$ cat src/rtl/repacker_ctrl_pkg.sv
// Shared definitions for the repacker line controller: FSM state encoding
// and the default width of the line-length / word counters.
package repacker_ctrl_pkg;

    localparam int DEF_WORDS_W = 16;

    typedef enum logic [1:0] {
        ST_IDLE   = 2'd0,
        ST_PRIME  = 2'd1,
        ST_STREAM = 2'd2,
        ST_FLUSH  = 2'd3
    } line_state_e;

endpackage

$ cat src/rtl/repacker_line_ctrl.sv
// Line controller in front of a word repacker: primes the repacker, streams
// one line of words to a valid/ready sink, then flushes the repacker buffer.
module repacker_line_ctrl
    import repacker_ctrl_pkg::*;
#(
    parameter int WORDS_W = DEF_WORDS_W
) (
    input  logic               clk,
    input  logic               rst,
    input  logic               line_start,
    input  logic [WORDS_W-1:0] line_words,
    input  logic [3:0]         line_last_strb,
    input  logic               abort,
    output logic               rep_enable,
    output logic               rep_data_req,
    input  logic [31:0]        rep_data,
    output logic               tx_valid,
    input  logic               tx_ready,
    output logic [31:0]        tx_data,
    output logic [3:0]         tx_strb,
    output logic               tx_last,
    output logic               busy,
    output logic               line_done,
    output logic               start_err
);

    localparam logic [WORDS_W-1:0] ONE_WORD = WORDS_W'(1);

    line_state_e        state_q, state_d;
    logic [WORDS_W-1:0] remaining_q, remaining_d;
    logic [3:0]         last_strb_q, last_strb_d;
    logic               rep_enable_q, rep_enable_d;
    logic               tx_valid_q, tx_valid_d;
    logic               busy_q, busy_d;
    logic               line_done_q, line_done_d;
    logic               start_err_q, start_err_d;
    logic               handshake;
    logic               last_word;

    assign last_word = tx_valid_q && (remaining_q == ONE_WORD);
    assign handshake = tx_valid_q && tx_ready;

    always_comb begin
        state_d     = state_q;
        remaining_d = remaining_q;
        last_strb_d = last_strb_q;
        line_done_d = 1'b0;
        start_err_d = 1'b0;

        case (state_q)
            ST_IDLE: begin
                if (line_start) begin
                    if (line_words != '0) begin
                        remaining_d = line_words;
                        last_strb_d = line_last_strb;
                        state_d     = ST_PRIME;
                    end else begin
                        start_err_d = 1'b1;
                    end
                end
            end
            ST_PRIME: begin
                state_d = ST_STREAM;
            end
            ST_STREAM: begin
                // The guard keeps the counter from wrapping even if the sink misbehaves.
                if (handshake && (remaining_q != '0)) begin
                    remaining_d = remaining_q - ONE_WORD;
                    if (last_word) begin
                        state_d     = ST_FLUSH;
                        line_done_d = 1'b1;
                    end
                end
            end
            ST_FLUSH: begin
                state_d = ST_IDLE;
            end
            default: begin
                state_d = ST_IDLE;
            end
        endcase

        if ((state_q != ST_IDLE) && line_start) begin
            start_err_d = 1'b1;
        end

        // Abort wins over everything: no completion, no rejection pulse, counter dropped.
        if ((state_q != ST_IDLE) && abort) begin
            state_d     = ST_IDLE;
            remaining_d = '0;
            line_done_d = 1'b0;
            start_err_d = 1'b0;
        end

        rep_enable_d = (state_d == ST_PRIME) || (state_d == ST_STREAM);
        tx_valid_d   = (state_d == ST_STREAM);
        busy_d       = (state_d != ST_IDLE);
    end

    always_ff @(posedge clk) begin
        if (rst) begin
            state_q      <= ST_IDLE;
            remaining_q  <= '0;
            last_strb_q  <= '0;
            rep_enable_q <= 1'b0;
            tx_valid_q   <= 1'b0;
            busy_q       <= 1'b0;
            line_done_q  <= 1'b0;
            start_err_q  <= 1'b0;
        end else begin
            state_q      <= state_d;
            remaining_q  <= remaining_d;
            last_strb_q  <= last_strb_d;
            rep_enable_q <= rep_enable_d;
            tx_valid_q   <= tx_valid_d;
            busy_q       <= busy_d;
            line_done_q  <= line_done_d;
            start_err_q  <= start_err_d;
        end
    end

    assign rep_enable   = rep_enable_q;
    assign tx_valid     = tx_valid_q;
    assign busy         = busy_q;
    assign line_done    = line_done_q;
    assign start_err    = start_err_q;
    assign tx_last      = last_word;
    assign rep_data_req = handshake && !last_word;
    assign tx_data      = tx_valid_q ? rep_data : 32'h0;
    assign tx_strb      = !tx_valid_q ? 4'h0 : (last_word ? last_strb_q : 4'hF);

endmodule

$ cat config.mk
export PLATFORM = ihp-sg13g2
export DESIGN_NAME = repacker_line_ctrl
export DESIGN_NICKNAME = d
export VERILOG_FILES = /design/src/rtl/repacker_ctrl_pkg.sv /design/src/rtl/repacker_line_ctrl.sv
export SDC_FILE = /design/constraint.sdc
export NUM_CORES = 1
export LEC_CHECK = 0
export BUFFER_PORTS_ARGS = -buffer_cell sg13g2_buf_2
export CAP_MARGIN = 15
export CORE_ASPECT_RATIO = 1.2
export CORE_MARGIN = 20
export CORE_UTILIZATION = 25
export CTS_CLUSTER_DIAMETER = 120
export DETAILED_ROUTE_END_ITERATION = 16
export PLACE_DENSITY = 0.52
export SYNTH_ARGS = -nofsm -noshare
export SYNTH_HDL_FRONTEND = slang
export SYNTH_SLANG_ARGS = --single-unit
$ cat constraint.sdc
create_clock -name clk -period 2.8 [get_ports clk]
set_clock_uncertainty 0.05 [all_clocks]
set_input_delay 0.28 -clock clk [delete_from_list [all_inputs] [get_ports clk]]
set_output_delay 0.28 -clock clk [all_outputs]
set_load 0.01 [all_outputs]
==> run_results.csv, run 1 <==
group,metric,value,unit
outcome,status,"finished clean",
critical_path,worst-path-buf-inv,2,
sta,rsz0062_at_grt,"false",
finish,layout-drive-gt1-share,28.90,%
power_and_ir_drop,p_leak,0.6014,uW
sta,hold_violations,0,
sta,setup_viol,0,
sta,relSlewSlack,84.26,%
finish,antenna_cells,0,
routing,drc,0,
critical_path,crit_cells,6,
routing,viasPerCell,5.706,
clocking,cts-htree-levels,2,
placement,routabilityCongestion,0.5211,
finish,utilization,33.24,%
synthesis,synth_xor_xnor_area_share,0.4010,%
critical_path,worst_setup_path_start_kind,"flop",
critical_path,critPathCaptureType,"output port",
routing,drt.antenna.violating_nets,0,
finish,syn_to_final_growth,29.17,%
placement,dp_hpwl,8.825,mm
synthesis,seq_area_frac_synth,36.54,%
floorplan,ios,100,
critical_path,r2r-end,"remaining_q[11]$_SDFFE_PP0P_",
global_routing,grt_pass1_vias,2231,
synthesis,ys.flop_type,"dfrbpq_1",
synthesis,ys_warn_count,1,
sta,finalCritPeriodShare,67.37,%
sta,setup_tns,0,ns
global_routing,track_usage,5.374,%
critical_path,path_max_fanout,6,
critical_path,path_class,"reg -> out",
floorplan,placementRows,34,
critical_path,slowest_stage,"nor4_1",
routing,vias,2231,
synthesis,synth-simple-area-share,33.74,%
floorplan,n_tap_cell,0,
synthesis,synthesis.area,3620,um^2
global_routing,gr-total-overflow,0,
finish,final_area,4676,um^2
global_routing,grt_pass1_wl,15.20,mm
global_routing,grt_start_max_net_pins,9,
floorplan,core_region_area,14070,um^2
synthesis,syn_avg_cell_area,14.08,um^2
floorplan,die_h,171.8,um
placement,dpl_cell_area,4598,um^2
clocking,cts_buffers,5,
routing,wl_per_cell,26.90,um
critical_path,reg2reg_depth,6,
synthesis,ys_types,36,
global_routing,antenna_found_initial,0,
clocking,clkTransAtPathRegs,0.06,ns
critical_path,path_cells,"nor4_1 -> nor2b_2 -> nand3_1 -> o21ai_1 -> inv_1 -> buf_2",
sta,fmax,0.5301,GHz
clocking,clk_latency,0.20,ns
flow_run,drv_cap,0,
floorplan,start_util,25.74,%
critical_path,timing.rr.start,"remaining_q[11]$_SDFFE_PP0P_",
clocking,cts_buffer_depth,2,
synthesis,netlist_instances,257,
synthesis,synth-compound-area-share,20.20,%
worst_hold_path,hold_class,"in -> reg",
floorplan,die_width,149.8,um
floorplan,dieArea,25750,um^2
routing,dr.pass1.iters,4,
placement,place_inst,385,
routing,drt_wl_total,10.52,mm
critical_path,slowest_delay,0.33,ns
clocking,cts_setup_buffers,0,
synthesis,synth_comb_area_leader,"simple AND/OR/NAND/NOR gates",
sta,maxSlewViolCount,0,
synthesis,ys_seq_elements,27,
finish,final_cells,391,
power_and_ir_drop,vdd_drop_max,1.623,mV
sta,worst_pin_slew,0.3947,ns
clocking,clockRootBuffer,"buf_4",
routing,drtIter0Drc,78,
clocking,cts_resized,0,
finish,nets,449,
power_and_ir_drop,power_density,192.7,nW/um^2
sta,holdWs,0.1931,ns
critical_path,arrival,1.56,ns
clocking,holdBufCountCts,0,
critical_path,r2r_slack,1.17,ns
critical_path,critPathCapture,"tx_strb[2]",
placement,io_buffers,99,
critical_path,critPathTopFamily,"simple AND/OR/NAND/NOR gates",
sta,drv_fanout,0,
critical_path,cp-startpoint,"remaining_q[11]$_SDFFE_PP0P_",
critical_path,required,2.47,ns
clocking,cts_tree,"built",
clocking,cts.sinks,27,
sta,period_minus_slack,1.886,ns
synthesis,synth_mux_area_share,0.5013,%
-- routing by layer --
| metal | vias to the layer above | routed length (um) | share of wire, % | track usage (%) |
|---|---|---|---|---|
| Metal3 | 30 | 5548 | 53 | 9.379 |
| Metal4 | 0 | 196 | 1.9 | 0 |
| Metal5 | - | 0 | 0 | 0 |
| Metal1 | 1162 | - | - | - |
| Metal2 | 1039 | 4771 | 45 | 12.44 |
-- layout make-up --
type | instances | area [um^2]
Timing Repair Buffer | 120 | 1051
Clock buffer | 5 | 72.58
Sequential cell | 27 | 1323
Clock inverter | 1 | 5.443
Tie cell | 27 | 196.0
Fill cell | 966 | 9390
Inverter | 8 | 43.55
Multi-Input combinational cell | 203 | 1985
-- worst register-to-register path: stages, from the launching register on --
cell      delay, ns
dfrbpq_1       0.22
nor4_1         0.33
nor2b_2        0.24
a21o_2         0.19
buf_1          0.21
a221oi_1       0.14
a21o_1         0.13
-- report_power, final --
| part | internal, uW | total, uW | switching (uW) |
|---|---|---|---|
| clock network | 67.5 | 161 | 92.7 |
| registers | 551 | 567 | 15.6 |
| logic | 75.3 | 174 | 98.2 |
| total | 694 | 901 | 207 |
-- stage by stage --
| step | power [uW] | setup WS (ns) |
|---|---|---|
| 2_1_floorplan | 682.2 | 1.506 |
| 3_3_place_gp | 745.3 | 0.9054 |
| 3_5_place_dp | 745.3 | 0.8517 |
| 4_1_cts | 906.3 | 0.9107 |
| 5_1_grt | 942.4 | 0.7914 |
| 6_report | 901.0 | 0.9136 |
-- cells in the final DEF (no fill, tap or decap), types with 2 or more instances in the layout --
cell type / n
buf_4: 5
tiehi: 27
inv_1: 9
a21o_1: 9
nand4_1: 5
nand2_1: 35
nand3_1: 5
or2_1: 5
nor4_2: 2
a21oi_1: 14
a221oi_1: 10
a22oi_1: 4
buf_1: 21
nor2_1: 8
or4_1: 2
and2_1: 41
nor4_1: 7
nor3_1: 5
nor2b_1: 2
o21ai_1: 30
nand2b_1: 4
or3_1: 4
buf_2: 99
dfrbpq_1: 27
-- synthesized netlist by cell type (2+ instances only) --
library cell / n / share of area [%]
nor2_1: 8 / 1.6
a21oi_1: 14 / 3.5
inv_1: 8 / 1.2
nor4_2: 2 / 1.2
nor3_1: 5 / 1.3
a21o_1: 9 / 3.2
nand2b_1: 4 / 1.0
buf_4: 2 / 0.80
buf_1: 8 / 1.6
or4_1: 2 / 0.80
nand3_1: 5 / 1.3
buf_8: 7 / 4.6
a22oi_1: 4 / 1.2
dfrbpq_1: 27 / 37
or3_1: 4 / 1.4
nor2b_1: 2 / 0.50
nor4_1: 7 / 2.1
a221oi_1: 10 / 4.0
nand4_1: 5 / 1.5
o21ai_1: 30 / 7.5
or2_1: 5 / 1.3
nand2_1: 35 / 7.0
and2_1: 41 / 10
-- cell families (layout without fill, tap and decap cells) --
logic type | Yosys count | count (layout)
muxes | 1 | 1
buffers and inverters | 26 | 134
other | 1 | 27
and+or+nand+nor | 132 | 132
DFF | 27 | 27
AOI/OAI and AO/OA | 69 | 69
xor gates and xnor gates | 1 | 1
-- worst min path at each step --
stage          slack [ns]                   startpoint                     endpoint  cells after the start
2_1_floorplan        0.22  last_strb_q[0]$_SDFFE_PP0P_  last_strb_q[0]$_SDFFE_PP0P_                      2
3_3_place_gp         0.24  last_strb_q[2]$_SDFFE_PP0P_  last_strb_q[2]$_SDFFE_PP0P_                      2
3_5_place_dp         0.25  last_strb_q[3]$_SDFFE_PP0P_  last_strb_q[3]$_SDFFE_PP0P_                      2
4_1_cts              0.19                        abort        state_q[1]$_SDFF_PP0_                      2
5_1_grt              0.19            line_last_strb[3]  last_strb_q[3]$_SDFFE_PP0P_                      3
6_report             0.19                        abort        state_q[1]$_SDFF_PP0_                      2
-- registers in the layout, indices dropped and copies added (netlist names) --
signal,cells
tx_valid,1
state_q,2
last_strb_q,4
rep_enable,1
line_done,1
busy,1
start_err,1
remaining_q,16
Power figures use the tool's default switching activity.
==> run 2: changes to the inputs <==
==> constraint.sdc (replaced) <==
create_clock -name clk -period 1.95 [get_ports clk]
set_clock_uncertainty 0.05 [all_clocks]
set_input_delay 0.195 -clock clk [delete_from_list [all_inputs] [get_ports clk]]
set_output_delay 0.195 -clock clk [all_outputs]
set_load 0.01 [all_outputs]
==> run 2 against run 1 <==
  * Critical path depth stayed put
  * Total power rose by 42%
  * Die area stayed put
  * Sequential share of layout area about the same
  * Count of clock-buffer cells in the layout did not move
  * Hold slack lost 0.084 ns
  * Global-route usage down 0.091 points
  * First-iteration DRC count increased by 81%
  * Combinational power rose by 43%
==> run_results.csv, run 2 (synthesis gave the netlist of run 1 again) <==
group,metric,value,unit
finish,layout_commonest_cell,"buf_2",
critical_path,required,1.70,ns
power_and_ir_drop,vdd_drop_max,1.757,mV
global_routing,grt_pass1_wl,15.11,mm
sta,hold_violations,0,
worst_hold_path,hold_end,"state_q[1]$_SDFF_PP0_",
floorplan,dieArea,25750,um^2
flow_run,drv_cap,0,
floorplan,core_region_area,14070,um^2
power_and_ir_drop,intPower,996.7,uW
routing,drc,0,
critical_path,timing.rr.start,"remaining_q[11]$_SDFFE_PP0P_",
critical_path,critPathTopFamily,"simple AND/OR/NAND/NOR gates",
critical_path,path_cells,"nor4_1 -> nor2b_2 -> nand3_1 -> o21ai_1 -> inv_1 -> buf_2",
finish,reg_top3,"remaining_q: 16 flops, last_strb_q: 4 flops, state_q: 2 flops",
clocking,cts_resized,0,
power_and_ir_drop,power_switching,281.5,uW
routing,vias,2190,
finish,layout-drive-gt1-share,29.41,%
sta,setup_tns,0,ns
sta,finalCritPeriodShare,88.15,%
sta,maxSlewViolCount,0,
finish,nets,449,
sta,period_minus_slack,1.719,ns
routing,drt_wl_total,10.30,mm
routing,drtIter0Drc,141,
sta,drv_fanout,0,
clocking,cts.sinks,27,
critical_path,worst-path-buf-inv,2,
sta,fmax,0.5818,GHz
global_routing,antenna_found_initial,0,
floorplan,start_util,25.74,%
finish,antenna_cells,0,
critical_path,slowest_stage,"nor4_1",
critical_path,r2r_slack,0.46,ns
clocking,clockRootBuffer,"buf_4",
global_routing,gr-total-overflow,0,
sta,setup_viol,0,
clocking,clk_latency,0.19,ns
power_and_ir_drop,power_density,273.3,nW/um^2
placement,routabilityCongestion,0.5181,
critical_path,critPathCaptureType,"output port",
sta,worst_pin_slew,0.3823,ns
placement,dp_hpwl,8.726,mm
clocking,cts_buffers,5,
routing,viasPerCell,5.601,
critical_path,reg2reg_depth,6,
floorplan,die_width,149.8,um
finish,largest_register,"remaining_q",
sta,relSlewSlack,84.75,%
critical_path,path_class,"reg -> out",
floorplan,die_h,171.8,um
power_and_ir_drop,clockPowerShare,16.9,%
worst_hold_path,min_from,"abort",
worst_hold_path,hold_class,"in -> reg",
power_and_ir_drop,p_seq_share,63.7,%
sta,rsz0062_at_grt,"false",
global_routing,grt_start_max_net_pins,9,
placement,io_buffers,99,
sta,holdWs,0.1091,ns
floorplan,placementRows,34,
floorplan,n_tap_cell,0,
critical_path,slowest_delay,0.30,ns
routing,drt.antenna.violating_nets,0,
routing,wl_per_cell,26.33,um
clocking,cts_setup_buffers,0,
worst_hold_path,holdPathStages,2,
clocking,clkTransAtPathRegs,0.05,ns
critical_path,arrival,1.47,ns
clocking,cts-htree-levels,2,
power_and_ir_drop,p_sw_share,22.01,%
critical_path,r2r-end,"remaining_q[6]$_SDFFE_PP0P_",
clocking,holdBufCountCts,0,
global_routing,track_usage,5.283,%
clocking,cts_buffer_depth,2,
finish,syn_to_final_growth,29.27,%
finish,final_cell_mix,"101 x buf_2, 41 x and2_1, 35 x nand2_1",
finish,largest_register_ffs,16,
routing,dr.pass1.iters,4,
critical_path,worst_setup_path_start_kind,"flop",
power_and_ir_drop,p_leak,0.5988,uW
clocking,cts_tree,"built",
floorplan,ios,100,
outcome,status,"finished clean",
global_routing,grt_pass1_vias,2271,
power_and_ir_drop,pwr-share-comb,19.4,%
critical_path,path_max_fanout,6,
[run 2: cell types whose count changed in the layout (fill, tap and decap cells not counted)]
| cell | delta |
|---|---|
| buf_1 | -2 |
| buf_2 | +2 |
[run 2: power groups by stage]
stage / sequential, uW / clock (uW) / combinational (uW)
floorplan: 819 / 0 / 160
global placement: 825 / 0 / 246
detailed placement: 825 / 0 / 245
CTS: 814 / 227 / 247
global route: 817 / 244 / 273
finish: 815 / 216 / 248
[run 2: routing by layer]
metal / GRT usage (%) / wire length (um)
Metal3: 9.839 / 5582
Metal5: 0 / 0
Metal4: 0 / 193
Metal2: 11.42 / 4520
[run 2: layout make-up]
type                    count  area [um^2]
flip-flops and latches     27         1323
multi-input cells         203         1985
fillers                   980         9386
inverters                   8        43.55
clock buffers               5        72.58
tie cells                  27        196.0
clock inverters             1        5.443
repair buffers            120         1054
[run 2: worst max-delay path by stage]
| stage | startpoint | end | depth (start not counted) | slack (ns) |
|---|---|---|---|---|
| floorplan | remaining_q[0]$_SDFFE_PP0P_ | remaining_q[0]$_SDFFE_PP0P_ | 6 | 0.72 |
| detailed placement | line_words[9] | remaining_q[0]$_SDFFE_PP0P_ | 7 | 0.36 |
| CTS | remaining_q[11]$_SDFFE_PP0P_ | tx_strb[0] | 6 | 0.19 |
| finish | remaining_q[11]$_SDFFE_PP0P_ | tx_strb[0] | 6 | 0.23 |
| global route | remaining_q[11]$_SDFFE_PP0P_ | tx_strb[3] | 6 | 0.07 |
| global placement | line_words[9] | remaining_q[0]$_SDFFE_PP0P_ | 7 | 0.38 |
[run 2: through the flow]
stage / total power [uW] / utilization, % / std cells / cell area, um^2 / setup WS (ns)
3_3_place_gp: 1071 / 32.71 / 385 / 4601 / 0.3781
2_1_floorplan: 979.5 / - / 283 / 3808 / 0.7196
5_1_grt: 1334 / 33.27 / 391 / 4679 / 0.07276
3_5_place_dp: 1071 / 32.71 / 385 / 4601 / 0.3631
6_report: 1279 / 33.27 / 391 / 4679 / 0.2311
4_1_cts: 1288 / 33.27 / 391 / 4679 / 0.1922
==> run 3: changes to the inputs <==
--- a/config.mk
+++ b/config.mk
@@ -5,14 +5,16 @@
 export SDC_FILE = /design/constraint.sdc
 export NUM_CORES = 1
 export LEC_CHECK = 0
+export ABC_AREA = 1
 export BUFFER_PORTS_ARGS = -buffer_cell sg13g2_buf_2
 export CAP_MARGIN = 15
 export CORE_ASPECT_RATIO = 1.2
 export CORE_MARGIN = 20
 export CORE_UTILIZATION = 25
+export CTS_BUF_LIST = sg13g2_buf_2 sg13g2_buf_4 sg13g2_buf_8
 export CTS_CLUSTER_DIAMETER = 120
 export DETAILED_ROUTE_END_ITERATION = 16
-export PLACE_DENSITY = 0.52
+export PLACE_DENSITY = 0.53
 export SYNTH_ARGS = -nofsm -noshare
 export SYNTH_HDL_FRONTEND = slang
 export SYNTH_SLANG_ARGS = --single-unit
==> run 3 against run 2 <==
  * Wire length decreased by 13%
  * Utilization increased by 1.5 points
  * Critical path depth increased by 1
  * Non-clock buffer count decreased by 6
  * First-iteration DRC count decreased by 66%
  * Flip-flop and latch count unchanged
  * Maximum frequency increased by 16%
  * Register-to-register slack improved by 0.07 ns
==> run_results.csv, run 3 <==
group,metric,value,unit
power_and_ir_drop,vdd_drop_max,6.179,mV
floorplan,placementRows,33,
critical_path,worst_setup_path_start_kind,"flop",
finish,layout_commonest_cell,"buf_2",
critical_path,slowest_stage,"dfrbpq_1",
clocking,cts-htree-levels,2,
finish,reg_top3,"remaining_q: 16 flops, last_strb_q: 4 flops, state_q: 2 flops",
finish,layout-drive-gt1-share,26.28,%
synthesis,ys_seq_elements,27,
clocking,clk_latency,0.20,ns
routing,wl_per_cell,20.94,um
routing,drtIter0Drc,48,
clocking,cts_buffers,5,
sta,relSlewSlack,88.31,%
sta,finalCritPeriodShare,75.95,%
critical_path,path_cells,"nor2_1 -> nand2_1 -> nor2_1 -> nand2b_1 -> inv_1 -> a21oi_1 -> buf_2",
routing,drt.antenna.violating_nets,0,
worst_hold_path,min_from,"rst",
clocking,holdBufCountCts,0,
critical_path,path_common_cell,"nor2_1",
finish,fill_cells,937,
power_and_ir_drop,pwr-share-comb,18.0,%
flow_run,drv_cap,0,
routing,drt_wl_total,9.006,mm
routing,drc,0,
finish,largest_register_ffs,16,
sta,setup_tns,0,ns
power_and_ir_drop,p_leak,0.5484,uW
critical_path,r2r_slack,0.53,ns
sta,rsz0062_at_grt,"false",
routing,viasPerCell,4.777,
placement,post-place-ws,0.5184,ns
global_routing,gr-total-overflow,0,
synthesis,synth_top_area_cell,"dfrbpq_1",
floorplan,die_width,146.7,um
routing,vias,2054,
critical_path,path_class,"reg -> out",
sta,fmax,0.6752,GHz
critical_path,required,1.70,ns
finish,final_cell_mix,"99 x buf_2, 65 x nand2_1, 58 x inv_1",
floorplan,dieArea,24640,um^2
critical_path,cp-startpoint,"remaining_q[10]$_SDFFE_PP0P_",
power_and_ir_drop,intPower,991.7,uW
clocking,cts_buffer_depth,2,
synthesis,synthesis.area,3413,um^2
clocking,clockRootBuffer,"buf_4",
synthesis,syn_avg_cell_area,11.57,um^2
power_and_ir_drop,p_sw_share,21.04,%
global_routing,grt_pass1_vias,2092,
synthesis,ys_types,24,
power_and_ir_drop,clockPowerShare,17.0,%
synthesis,synthTopCellsByCount,"65 x nand2_1, 57 x inv_1, 39 x nor2_1",
finish,antenna_cells,0,
global_routing,antenna_found_initial,0,
critical_path,path_max_fanout,5,
clocking,cts_resized,0,
placement,io_buffers,99,
power_and_ir_drop,power_switching,264.3,uW
routing,dr.pass1.iters,4,
sta,setup_viol,0,
clocking,cts_tree,"built",
finish,final_area,4598,um^2
clocking,cts_setup_buffers,0,
clocking,clkTransAtPathRegs,0.05,ns
critical_path,critPathCaptureType,"output port",
finish,nets,488,
worst_hold_path,hold_class,"in -> reg",
power_and_ir_drop,p_seq_share,65.0,%
critical_path,timing.rr.start,"remaining_q[0]$_SDFFE_PP0P_",
placement,dpl_cell_area,4520,um^2
critical_path,slowest_delay,0.21,ns
sta,drv_fanout,0,
sta,fin_ws,0.4690,ns
finish,syn_to_final_growth,34.72,%
floorplan,core_region_area,13230,um^2
synthesis,seq_area_frac_synth,38.76,%
synthesis,yosysMostFrequentCell,"nand2_1",
sta,hold_violations,0,
synthesis,yosys.area.top_type_share,38.76,%
floorplan,ios,100,
placement,dp_hpwl,7.802,mm
floorplan,die_h,168.0,um
synthesis,ys_warn_count,1,
floorplan,n_tap_cell,0,
power_and_ir_drop,power_density,273.3,nW/um^2
critical_path,arrival,1.24,ns
synthesis,yosys-top-cells-area,"dfrbpq_1 39%, nand2_1 14%, inv_1 9.1%, nor2_1 8.3%, a21oi_1 7.4%",
clocking,cts.sinks,27,
sta,maxSlewViolCount,0,
sta,worst_pin_slew,0.2931,ns
synthesis,ys.flop_type,"dfrbpq_1",
sta,period_minus_slack,1.481,ns
global_routing,grt_pass1_wl,13.56,mm
placement,routabilityCongestion,0.5979,
synthesis,netlist_instances,295,
global_routing,grt_start_max_net_pins,9,
global_routing,track_usage,4.964,%
finish,largest_register,"remaining_q",
floorplan,start_util,25.79,%
outcome,status,"finished clean",
==> run 3: cell count changes after synthesis, moves of 7 or more <==
| cell | before | now |
|---|---|---|
| nor2_1 | 8 | 39 |
| a221oi_1 | 10 | 0 |
| and2_1 | 41 | 0 |
| inv_1 | 8 | 57 |
| nand2_1 | 35 | 65 |
| nor4_1 | 7 | 0 |
| buf_8 | 7 | 0 |
| a21oi_1 | 14 | 28 |
| a21o_1 | 9 | 0 |
| o21ai_1 | 30 | 17 |
| nor2b_1 | 2 | 12 |
==> run 3: worst max-delay path: cells and delay by family (launching register included) <==
family	cells	cell delay, ns
AO/OA/AOI/OAI	1	0.09
buffers and inverters	2	0.24
flip-flops	1	0.21
AND/OR/NAND/NOR	4	0.50
==> run 3: area by class of cell <==
type                            instances  area, um^2  area share [%]
Multi-Input combinational cell        199        1684           36.62
Sequential cell                        27        1323           28.77
Timing Repair Buffer                  114        1007           21.90
Inverter                               57       310.3           6.748
Tie cell                               27       196.0           4.262
Clock buffer                            5       72.58           1.579
Clock inverter                          1       5.443          0.1184
==> run 3: through the flow <==
| step | util (%) | total power [uW] | hold slack (ns) | instances |
|---|---|---|---|---|
| final | 34.75 | 1257 | 0.09544 | 430 |
| after CTS | 34.75 | 1271 | 0.08508 | 430 |
| after global routing | 34.75 | 1326 | 0.08057 | 430 |
| after floorplan | - | 964.3 | 0.2124 | 321 |
| after detailed placement | 34.16 | 1053 | 0.2313 | 424 |
| after global placement | 34.16 | 1052 | 0.2313 | 424 |
==> run 3: kinds of logic (layout without fill, tap and decap cells) <==
group / after synthesis / in the layout / share of synthesized area (%)
XOR/XNOR: 5 / 5 / 2.127
AND/OR/NAND/NOR: 146 / 146 / 34.08
AO/OA/AOI/OAI: 48 / 48 / 13.13
buffers and inverters: 68 / 177 / 11.70
flip-flops: 27 / 27 / 38.76
other: 1 / 27 / 0.2127
==> run 3: worst paths after layout <==
path	endpoint	depth (start not counted)
setup / recovery	tx_strb[1]	7
hold / removal	rep_enable$_SDFF_PP0_	2
setup reg to reg	remaining_q[5]$_SDFFE_PP0P_	9
hold reg to reg	remaining_q[6]$_SDFFE_PP0P_	2
==> run 3: routing by layer <==
metal / up-vias / wire, um / global-route usage [%]
Metal1: 1161 / - / -
Metal2: 879 / 4209 / 10.92
Metal3: 14 / 4680 / 9.099
Metal4: 0 / 116 / 0
Metal5: - / 0 / 0
==> run 3: power by group through the flow <==
stage	clock, uW	sequential [uW]	combinational, uW
5_1_grt	250	819	257
3_5_place_dp	0	827	226
2_1_floorplan	0	822	142
6_report	214	816	227
3_3_place_gp	0	826	226
4_1_cts	227	816	228
